`src/rtl/digital_filter_readout.sv`:
```
// Serial readout of a digital filter: a falling edge on new_data starts a
// WIDTH-bit MSB-first capture through the shift strobe. Completed words go
// into a small first-word-fall-through FIFO. Sticky flags report dropped
// words (overflow) and frame starts that arrive mid-capture (missed).
module digital_filter_readout #(
   parameter int WIDTH = 12,
   parameter int DEPTH = 4
) (
   input  logic                     clk,
   input  logic                     rst_n,
   input  logic                     new_data,
   input  logic                     serial_data_in,
   output logic                     shift,
   output logic                     busy,
   output logic [WIDTH-1:0]         dout,
   output logic                     dout_valid,
   input  logic                     dout_ready,
   output logic [$clog2(DEPTH):0]   level,
   output logic                     overflow,
   output logic                     missed,
   input  logic                     clear_flags
);

   localparam int PTR_W = $clog2(DEPTH);
   localparam int LVL_W = PTR_W + 1;
   localparam int CNT_W = $clog2(WIDTH) + 1;

   typedef enum logic [1:0] {IDLE, SHIFT, PUSH} state_t;

   state_t             state_q, state_d;
   logic               nd_q;
   logic [WIDTH-1:0]   cap_q, cap_d;
   logic [CNT_W-1:0]   cnt_q, cnt_d;
   logic [PTR_W-1:0]   wr_ptr_q, wr_ptr_d;
   logic [PTR_W-1:0]   rd_ptr_q, rd_ptr_d;
   logic [LVL_W-1:0]   level_q, level_d;
   logic               ovf_q, ovf_d;
   logic               missed_q, missed_d;
   logic [WIDTH-1:0]   mem_q [DEPTH];

   logic               frame_start;
   logic               full;
   logic               pop;
   logic               wr_en;

   // The word leaves the FIFO only with a valid head; a full FIFO still
   // accepts a push if the head is consumed on the same edge.
   assign frame_start = nd_q & ~new_data;
   assign full        = (level_q == LVL_W'(DEPTH));
   assign pop         = (level_q != '0) && dout_ready;
   assign wr_en       = (state_q == PUSH) && (!full || pop);

   assign dout        = mem_q[rd_ptr_q];
   assign dout_valid  = (level_q != '0);
   assign level       = level_q;
   assign overflow    = ovf_q;
   assign missed      = missed_q;

   // Capture FSM: next state, shift strobe, busy and serial capture datapath.
   always_comb begin
      state_d = state_q;
      cap_d   = cap_q;
      cnt_d   = cnt_q;
      shift   = 1'b0;
      busy    = 1'b0;
      case (state_q)
         IDLE: begin
            if (frame_start) begin
               state_d = SHIFT;
               cnt_d   = '0;
            end
         end
         SHIFT: begin
            shift = 1'b1;
            busy  = 1'b1;
            cap_d = {cap_q[WIDTH-2:0], serial_data_in};
            cnt_d = cnt_q + 1'b1;
            if (cnt_q == CNT_W'(WIDTH - 1)) begin
               state_d = PUSH;
            end
         end
         PUSH: begin
            busy    = 1'b1;
            state_d = IDLE;
         end
         default: state_d = IDLE;
      endcase
   end

   // Sticky flags and FIFO bookkeeping; clear_flags beats a same-edge set.
   always_comb begin
      ovf_d    = ovf_q;
      missed_d = missed_q;
      if ((state_q == PUSH) && !wr_en) begin
         ovf_d = 1'b1;
      end
      if (frame_start && (state_q != IDLE)) begin
         missed_d = 1'b1;
      end
      if (clear_flags) begin
         ovf_d    = 1'b0;
         missed_d = 1'b0;
      end
      wr_ptr_d = wr_en ? wr_ptr_q + 1'b1 : wr_ptr_q;
      rd_ptr_d = pop   ? rd_ptr_q + 1'b1 : rd_ptr_q;
      case ({wr_en, pop})
         2'b10:   level_d = level_q + 1'b1;
         2'b01:   level_d = level_q - 1'b1;
         default: level_d = level_q;
      endcase
   end

   // Control and capture registers, cleared asynchronously.
   always_ff @(posedge clk or negedge rst_n) begin
      if (!rst_n) begin
         state_q  <= IDLE;
         nd_q     <= 1'b0;
         cap_q    <= '0;
         cnt_q    <= '0;
         wr_ptr_q <= '0;
         rd_ptr_q <= '0;
         level_q  <= '0;
         ovf_q    <= 1'b0;
         missed_q <= 1'b0;
      end else begin
         state_q  <= state_d;
         nd_q     <= new_data;
         cap_q    <= cap_d;
         cnt_q    <= cnt_d;
         wr_ptr_q <= wr_ptr_d;
         rd_ptr_q <= rd_ptr_d;
         level_q  <= level_d;
         ovf_q    <= ovf_d;
         missed_q <= missed_d;
      end
   end

   // FIFO storage; contents only matter while counted in level.
   always_ff @(posedge clk) begin
      if (wr_en) begin
         mem_q[wr_ptr_q] <= cap_q;
      end
   end

endmodule

```
`config.mk`:
```
export PLATFORM = asap7
export DESIGN_NAME = digital_filter_readout
export DESIGN_NICKNAME = d
export VERILOG_FILES = /design/src/rtl/digital_filter_readout.sv
export SDC_FILE = /design/constraint.sdc
export NUM_CORES = 1
export LEC_CHECK = 0
export BUFFER_PORTS_ARGS = -buffer_cell BUFx2_ASAP7_75t_R
export CAP_MARGIN = 20
export CORE_ASPECT_RATIO = 0.5
export CORE_MARGIN = 1.2
export CORE_UTILIZATION = 55
export CORNER = BC
export DETAILED_ROUTE_END_ITERATION = 12
export GPL_ROUTABILITY_DRIVEN = 1
export PLACE_DENSITY = 0.75
export SLEW_MARGIN = 20
export SYNTH_ARGS = -nofsm -noshare
export SYNTH_HDL_FRONTEND = slang
export SYNTH_SLANG_ARGS = --single-unit
```
`constraint.sdc`:
```
# times in ps, capacitances in fF
create_clock -name clk -period 450 [get_ports clk]
set_clock_uncertainty 15 [all_clocks]
set_input_delay 22.5 -clock clk [delete_from_list [all_inputs] [get_ports clk]]
set_output_delay 22.5 -clock clk [all_outputs]
set_load 1 [all_outputs]
```
==> results.toml, run 1 <==
[status]
status = "completed"

[detailed_routing]
viasPerCell = 7.19
firstDrtPassIters = 5
postRouteAntennaNets = 0
m2Wirelength_um = 373
num_vias = 3610
drcViolationCount = 0
dr.first_iter.drc_count = 98
wire_per_inst_um = 1.88
dr_wl_m3_um = 450
wl_m4_um = 103
routed_wl_um = 942

[synth]
synth_cell_types = 33
synth_fa_ha_area_share_pct = 0
yosysTopAreaCellShare_pct = 25.5
yosys_warnings = 1
synth-main-ff-cell = "DFFHQNx1"
synth_simple_gate_area_share_pct = 20.7
ys_ff_latch = 77
synth-compound-area-share_pct = 23.7
synth_comb_area_leader = "compound AO/OA/AOI/OAI gates"
synth_area_leaders = "DFFHQNx1 25%, DFFASRHQNx1 20%, AOI21x1 13%, AND3x1 9.4%, AO21x1 5.7%"
syn_area_per_cell_um2 = 0.140
syn-instance-count = 394
ys_seq_area_share_pct = 45.5
async_flop_share_pct = 37.7
syn_area_um2 = 55.0
synth_xor_area_share_pct = 0.902
synth_common_cells = "61 x AOI21x1, 59 x AND3x1, 48 x DFFHQNx1"
yosysMostFrequentCell = "AOI21x1"
synth_top_area_cell = "DFFHQNx1"

[floorplan]
die_x_um = 16.5
die_area_um2 = 157
core_um2 = 95.1
die_y_um = 9.47
start_util_pct = 57.8
rows = 25
pin_count = 26

[place]
place_inst = 469
place_hpwl_um = 636
portBuffers = 25
gp_congestion = 0.501

[timing]
final_hold_viol_count = 0
fin_crit_sh_pct = 70.0
max_freq_mhz = 3170
finalSetupViolCount = 0
timing.slew.headroom_pct = 46.3
finalWorstPathRequiredPeriod_ps = 315
drv_slew = 0
rsz0062_at_grt = "false"
tns_ps = 0
tightestPinTransition_ps = 172

[global_routing]
grt_pass1_vias = 3279
grt_first_pass_wirelength_mm = 1.56
grt_usage_pct = 7.79
grt_max_degree = 55
gr-total-overflow = 0

[setup_path]
r2r-end = "wr_ptr_q[1]$_DFFE_PN0P_"
crit_type = "reg2reg"
cp.arrival_ps = 335
rr_worst_depth = 4
end_kind = "register"
start_kind = "register"
required_ps = 470
path_max_fanout = 54
reg2reg_setup_slack_ps = 135
rr_startpoint = "state_q[1]$_DFFE_PN0P_"

[worst_hold_path]
hold_class = "in2reg"
hold_path_depth = 5
hp-start = "new_data"
min_to = "nd_q$_DFF_PN0_"

[clock_network]
cts-buffers-inserted = 9
cts_tree = "done"
clk_latency_ps = 48
cts.sinks = 77
post-cts-setup-buffers = 0
cts_resized = 0
h-tree-depth = 3
cts.clk_slew.worst_paths_ps = 20
ctsRootBufferMaster = "BUFx4"
cts_buffer_depth = 2
postCtsHoldBufs = 17

[final_layout]
area_growth_syn_to_layout_pct = 10.3
fin_cells = 502
finalNetCount = 453
num-fill-cells = 486
drive_gt1_share_pct = 22.3
diodes = 0

[pwr]
power.density_nw_per_um2 = 17000
ir_worst_vdd_mv = 3.57
leakage_nw = 34.7

[run]
max-cap-violations = 0
[how the worst max path moves through the flow]
stage                      startpoint                      end
4_1_cts        state_q[0]$_DFFE_PN0P_                    shift
2_1_floorplan    level[2]$_DFFE_PN0P_    mem_q[3][2]$_DFFE_PP_
6_report       state_q[1]$_DFFE_PN0P_  wr_ptr_q[1]$_DFFE_PN0P_
3_5_place_dp   state_q[1]$_DFFE_PN0P_  wr_ptr_q[1]$_DFFE_PN0P_
3_3_place_gp   state_q[1]$_DFFE_PN0P_  wr_ptr_q[1]$_DFFE_PN0P_
5_1_grt        state_q[0]$_DFFE_PN0P_                    shift
[power breakdown]
group,total (mW),switching [mW],internal (mW)
Sequential,0.421,0.0900,0.331
Clock,0.253,0.109,0.144
Combinational,0.356,0.175,0.182
[worst max-delay path, stage by stage (launching register included)]
cell and delay, ps:
DFFASRHQNx1 82, INVx2 19, OA211x2 76, NAND2x2 66
AND2x2 22
[cells in the final DEF, fill, tap and decap left out, drive strengths merged]
cell type	count
AOI21	61
AND3	61
BUF	55
DFFHQN	48
INV	42
AO21	36
DFFASRHQN	29
TIEHI	29
NAND2	22
NOR2	19
OA211	16
AND2	6
OR2	6
AND4	4
OA21	3
OR3	2
AOI211	2
CKINVDC	2
XNOR2	2
NAND3	1
AO22	1
AND5	1
XOR2	1
AO32	1
OR5	1
OR4	1
[sequential cells by signal, indices dropped and copies added, names as in the netlist, 2 cells and up]
| register | cells |
|---|---|
| cnt_q | 5 |
| state_q | 2 |
| rd_ptr_q | 2 |
| wr_ptr_q | 2 |
| level | 3 |
| cap_q | 12 |
| mem_q | 48 |
[logic make-up after synthesis]
kind of cell	Yosys count
simple gates	124
buf+inv	69
flops	77
xor+xnor	3
compound gates	120
other cells	1
[per-stage QoR]
step / total power [mW] / util [%] / hold slack [ps] / setup WS (ps) / cell area, µm²
final: 1.03 / 63.7 / 4.07 / 135 / 60.6
after global placement: 0.776 / 59.2 / 9.60 / 151 / 56.3
after CTS: 1.03 / 63.7 / 2.60 / 139 / 60.6
after detailed placement: 0.782 / 59.2 / 9.73 / 145 / 56.3
after global routing: 1.06 / 63.7 / 2.38 / 123 / 60.6
after floorplan: 0.719 / - / -9.40 / 268 / 56.2
[per-layer routing]
metal	share of wire [%]	GRT usage (%)
M2	40	17.5
M7	0	0
M4	11	3.64
M6	0	0
M3	48	15.2
M5	1.5	1.44
[final cells by class]
cell class | instances | area (µm²) | area share [%]
clock buffer | 12 | 2.23 | 3.68
clock inverter | 4 | 0.846 | 1.39
inverter | 40 | 1.78 | 2.93
multi-input combinational | 247 | 24.9 | 41.1
sequential | 77 | 25.0 | 41.2
tap | 50 | 1.46 | 2.41
tie | 29 | 1.27 | 2.09
timing repair buffer | 43 | 3.15 | 5.19
Power figures use the tool's default switching activity.
==> run 2, diff against run 1 <==
- PLACE_DENSITY: 0.75 -> 0.78
- clock period: 450 -> 280 ps (I/O delays scaled with it)
==> run 2 against run 1 <==
Against the previous run:
- non-clock buffer count increased by 11
- sequential share of layout area increased by 0.20 points
- total power increased by 51%
==> results.toml, run 2 (synthesis gave the netlist of run 1 again) <==
[status]
status = "completed"

[final_layout]
multi_input_area_um2 = 24.9
finalNetCount = 464
final_common_cell = "AOI21x1"
top_regs = "mem_q x48, cap_q x12, cnt_q x5"
area_growth_syn_to_layout_pct = 9.76
ff_latch_area_um2 = 25.0
drive_gt1_share_pct = 24.0
largest-register = "mem_q"
layout_common_cells = "61 x AOI21x1, 59 x AND3x1, 48 x DFFHQNx1"
num-fill-cells = 490
diodes = 0
largest_reg_flops = 48

[floorplan]
die_x_um = 16.5
rows = 25
pin_count = 26
die_area_um2 = 157
core_um2 = 95.1
die_y_um = 9.47
start_util_pct = 57.8

[clock_network]
clk_latency_ps = 47
cts_buffer_depth = 2
cts.clk_slew.worst_paths_ps = 18
cts_tree = "done"
cts.sinks = 77
ctsRootBufferMaster = "BUFx4"
post-cts-setup-buffers = 0
cts-buffers-inserted = 9
h-tree-depth = 3

[setup_path]
path_max_fanout = 15
end_kind = "primary output"
crit_family = "buffers and inverters"
start_kind = "register"
rr_worst_depth = 4
required_ps = 251
cp.arrival_ps = 218
crit_type = "reg2out"
max_stage_delay_ps = 58
worst-path-buf-inv = 4
critical_path_depth = 6
critPathSlowestCell = "DFFASRHQNx1"
path_cells = "INVx1, BUFx3, NAND2x1, BUFx3, NAND2x1, BUFx2"

[global_routing]
gr-total-overflow = 0
grt_max_degree = 37
grt_pass1_vias = 3474
grt_first_pass_wirelength_mm = 1.65
grt_usage_pct = 8.08

[detailed_routing]
wire_per_inst_um = 1.92
num_vias = 3675
drcViolationCount = 0
postRouteAntennaNets = 0
firstDrtPassIters = 4
dr.first_iter.drc_count = 185
viasPerCell = 7.16
routed_wl_um = 985

[worst_hold_path]
hold_path_depth = 5
hold_class = "in2reg"

[run]
max-cap-violations = 0

[timing]
timing.slew.headroom_pct = 69.1
rsz0062_at_grt = "false"
tightestPinTransition_ps = 98.9
finalSetupViolCount = 0
max_freq_mhz = 4040
finalWorstPathRequiredPeriod_ps = 247
tns_ps = 0
fin_crit_sh_pct = 88.3
final_hold_viol_count = 0
drv_slew = 0

[pwr]
ir_worst_vdd_mv = 5.50
power.density_nw_per_um2 = 25800
leakage_nw = 34.7
totalPowerFinal_mw = 1.56

[place]
gp_congestion = 0.536
portBuffers = 25
place_hpwl_um = 708
## run 2: changes by cell type in the layout (fill, tap and decap cells not counted)
| cell | before | now |
|---|---|---|
| BUFx2 | 42 | 47 |
| INVx1 | 38 | 39 |
| CKINVDCx5p33 | 2 | 0 |
| BUFx24 | 3 | 1 |
| BUFx3 | 1 | 7 |
| INVx3 | 0 | 2 |
| BUFx6f | 0 | 1 |
## run 2: timing repair
action                    CTS  global route
hold endpoints to repair   37             0
resized for setup           0             0
hold buffers               21             0
## run 2: per-stage QoR
stage | std cells | hold WS [ps] | worst slack, ps | utilization [%] | cell area [µm²]
5_1_grt | 513 | 0.147 | 21.8 | 63.4 | 60.3
2_1_floorplan | 422 | -17.9 | 97.8 | - | 56.2
3_3_place_gp | 476 | 1.03 | 48.7 | 59.9 | 57.0
3_5_place_dp | 476 | 1.32 | 44.3 | 59.9 | 57.0
4_1_cts | 513 | 0.336 | 30.7 | 63.4 | 60.3
6_report | 513 | 1.51 | 32.7 | 63.4 | 60.3
## run 2: worst paths after layout
| path | from | endpoint | slack [ps] |
|---|---|---|---|
| worst max-delay path | state_q[0]$_DFFE_PN0P_ | busy | 33 |
| worst min-delay path | dout_ready | overflow$_DFFE_PN0P_ | 2 |
| worst max register to register | level[1]$_DFFE_PN0P_ | wr_ptr_q[1]$_DFFE_PN0P_ | 35 |
| worst min register to register | mem_q[3][10]$_DFFE_PP_ | mem_q[3][10]$_DFFE_PP_ | 21 |
| max in group asynchronous | rst_n | cap_q[4]$_DFFE_PN0P_ | 215 |
| min in group asynchronous | rst_n | level[1]$_DFFE_PN0P_ | 9 |
## run 2: where the power goes
part           total, mW  switching [mW]  internal (mW)
clock network      0.293           0.154          0.139
logic              0.598           0.297          0.302
registers          0.668           0.135          0.533
total               1.56           0.585          0.974
## run 2: worst min-delay path: cells and delay by family
family	cells	cell delay [ps]
buffers and inverters	3	39
AOI/OAI and AO/OA	1	7
and+or+nand+nor	1	15
## run 2: routing by layer
| layer | GRT usage, % | routed length (µm) |
|---|---|---|
| M7 | 0 | 0 |
| M6 | 0 | 0 |
| M5 | 1.84 | 17 |
| M4 | 3.05 | 99 |
| M3 | 16.0 | 486 |
| M2 | 18.2 | 381 |
## run 2: cell type report
cell class / instances / area share (%)
multi-input combinational: 247 / 41.3
clock inverter: 5 / 0.652
inverter: 40 / 2.95
tie: 29 / 2.10
timing repair buffer: 54 / 6.81
tap: 50 / 2.42
clock buffer: 11 / 2.37
sequential: 77 / 41.4
==> run 3, diff against run 2 <==
- ABC_AREA: not set -> 1
- BUFFER_PORTS_ARGS: -buffer_cell BUFx2_ASAP7_75t_R -> -buffer_cell BUFx4_ASAP7_75t_R
==> run 3 against run 2 <==
Against the previous run:
- wire length fell by 4.0%
- synthesized cell count fell by 4.6%
- clock power is 4% higher
- sequential power is 2% lower
- via count fell by 4.6%
- critical path depth down 1
- combinational power up 10%
- maximum frequency down 3.4%
- worst hold slack gained 1.1 ps
- global-route usage fell by 0.19 points
- register-to-register slack better by 12 ps
- largest power group is now combinational logic
==> results.toml, run 3 <==
[timing]
finalWorstPathRequiredPeriod_ps = 256
fin_crit_sh_pct = 91.4
rsz0062_at_grt = "false"
tns_ps = 0
tightestPinTransition_ps = 136
timing.slew.headroom_pct = 57.4
final_hold_viol_count = 0
finalSetupViolCount = 0
max_freq_mhz = 3910
drv_slew = 0

[clock_network]
postCtsHoldBufs = 18
cts-buffers-inserted = 9
cts.sinks = 77
h-tree-depth = 3
ctsRootBufferMaster = "BUFx4"
cts_buffer_depth = 2
clk_latency_ps = 47
cts_resized = 0
post-cts-setup-buffers = 0
cts_tree = "done"
cts.clk_slew.worst_paths_ps = 18

[pwr]
leakage_nw = 32.9
intPower_mw = 1.00
switching_power_mw = 0.616
totalPowerFinal_mw = 1.62
seq_power_share_pct = 40.4
power.density_nw_per_um2 = 27200
combinationalPowerShare_pct = 40.8
ir_worst_vdd_mv = 5.46
clkPwrFrac_pct = 18.8
swShare_pct = 38.1

[setup_path]
required_ps = 251
end_kind = "primary output"
path_max_fanout = 25
cp.arrival_ps = 227
crit_type = "reg2out"
start_kind = "register"
reg2reg_setup_slack_ps = 46

[place]
place_hpwl_um = 656
place_inst = 450
gp_congestion = 0.535
portBuffers = 25

[global_routing]
grt_pass1_vias = 3264
grt_max_degree = 33
gr-total-overflow = 0
grt_first_pass_wirelength_mm = 1.55
grt_usage_pct = 7.89

[final_layout]
drive_gt1_share_pct = 20.7
largest_reg_flops = 48
layout_common_cells = "113 x AO21x1, 60 x OAI21x1, 48 x DFFHQNx1"
finalNetCount = 436
largest-register = "mem_q"
fin_cells = 485
area_growth_syn_to_layout_pct = 11.2
final_common_cell = "AO21x1"
num-fill-cells = 445
diodes = 0
top_regs = "mem_q x48, cap_q x12, cnt_q x5"

[floorplan]
core_um2 = 93.7
die_y_um = 9.37
rows = 25
die_x_um = 16.3
start_util_pct = 57.1
pin_count = 26
die_area_um2 = 153

[synth]
ys_ff_latch = 77
ys_seq_area_share_pct = 46.8
syn_area_um2 = 53.5
syn-instance-count = 376
synth_area_leaders = "DFFHQNx1 26%, DFFASRHQNx1 21%, AO21x1 18%, OAI21x1 13%, BUFx2 3.5%"
syn_area_per_cell_um2 = 0.142
synth_common_cells = "113 x AO21x1, 60 x OAI21x1, 48 x DFFHQNx1"
async_flop_share_pct = 37.7
synth-main-ff-cell = "DFFHQNx1"
yosysTopAreaCellShare_pct = 26.2
yosysMostFrequentCell = "AO21x1"
synth_cell_types = 26
yosys_warnings = 1
synth_top_area_cell = "DFFHQNx1"

[detailed_routing]
routed_wl_um = 946
dr.first_iter.drc_count = 86
viasPerCell = 7.23
postRouteAntennaNets = 0
num_vias = 3505
wire_per_inst_um = 1.95
firstDrtPassIters = 3
drcViolationCount = 0

[run]
max-cap-violations = 0

[worst_hold_path]
hold_class = "in2async"

[status]
status = "completed"
[run 3: cell types whose count changed in the layout (fill, tap and decap cells not counted), sizes merged, moves of 16 or more]
cell | previous run | this run
AO21 | 36 | 113
AND3 | 61 | 4
INV | 45 | 25
OAI21 | 0 | 60
AOI21 | 61 | 4
OA211 | 16 | 0
[run 3: power by group through the flow]
stage	Sequential (mW)	Clock, mW	Combinational, mW
CTS	0.651	0.306	0.664
floorplan	0.583	0	0.607
finish	0.652	0.304	0.660
detailed placement	0.665	0	0.655
global placement	0.662	0	0.645
global route	0.658	0.318	0.692
[run 3: metal layers]
metal | track usage, % | wire [µm] | share of wire, %
M5 | 1.18 | 12 | 1.3
M2 | 17.4 | 365 | 39
M7 | 0 | 0 | 0
M4 | 3.77 | 91 | 9.6
M6 | 0 | 0 | 0
M3 | 15.9 | 476 | 50
[run 3: logic make-up (layout without fill, tap and decap cells)]
group	Yosys count	in the layout	share of synthesized area (%)
simple gates	56	56	10.4
xor+xnor	5	5	1.53
buf+inv	56	87	7.83
flops	77	77	46.8
compound gates	181	181	33.4
other cells	1	29	0.0818
[run 3: worst paths after layout]
| check | endpoint | depth (start not counted) | startpoint |
|---|---|---|---|
| max in group asynchronous | cap_q[6]$_DFFE_PN0P_ | 4 | rst_n |
| worst max-delay path | dout[10] | 5 | rd_ptr_q[1]$_DFFE_PN0P_ |
| worst min-delay path | cnt_q[2]$_DFFE_PN0P_ | 4 | rst_n |
| worst min register to register | cnt_q[4]$_DFFE_PN0P_ | 1 | cnt_q[4]$_DFFE_PN0P_ |
| worst max register to register | mem_q[2][7]$_DFFE_PP_ | 6 | level[0]$_DFFE_PN0P_ |
| min in group clk | nd_q$_DFF_PN0_ | 5 | new_data |
[run 3: through the flow]
step | instance area, µm² | hold slack (ps) | setup slack (ps) | utilization [%]
after floorplan | 54.7 | -17.9 | 94.6 | -
after global placement | 56.1 | 5.73 | 58.4 | 59.9
after detailed placement | 56.1 | 5.90 | 52.3 | 59.9
after CTS | 59.4 | 0.344 | 26.2 | 63.4
after global routing | 59.4 | 0.674 | 16.9 | 63.4
final | 59.4 | 2.66 | 24.1 | 63.4
[run 3: critical path, cell delays in order, from the launching register on]
cell and delay (ps):
DFFASRHQNx1 44, INVx1 54, AO21x1 33, AO21x1 17, NAND2x1 8, BUFx4 18
[run 3: final cells by class]
class | instances | area (µm²) | area share (%)
Sequential cell | 77 | 25.0 | 42.1
Inverter | 21 | 1.04 | 1.74
Clock inverter | 4 | 0.335 | 0.564
Tie cell | 29 | 1.27 | 2.13
Timing Repair Buffer | 50 | 4.52 | 7.61
Clock buffer | 12 | 1.59 | 2.67
Tap cell | 50 | 1.46 | 2.45
Multi-Input combinational cell | 242 | 24.2 | 40.8
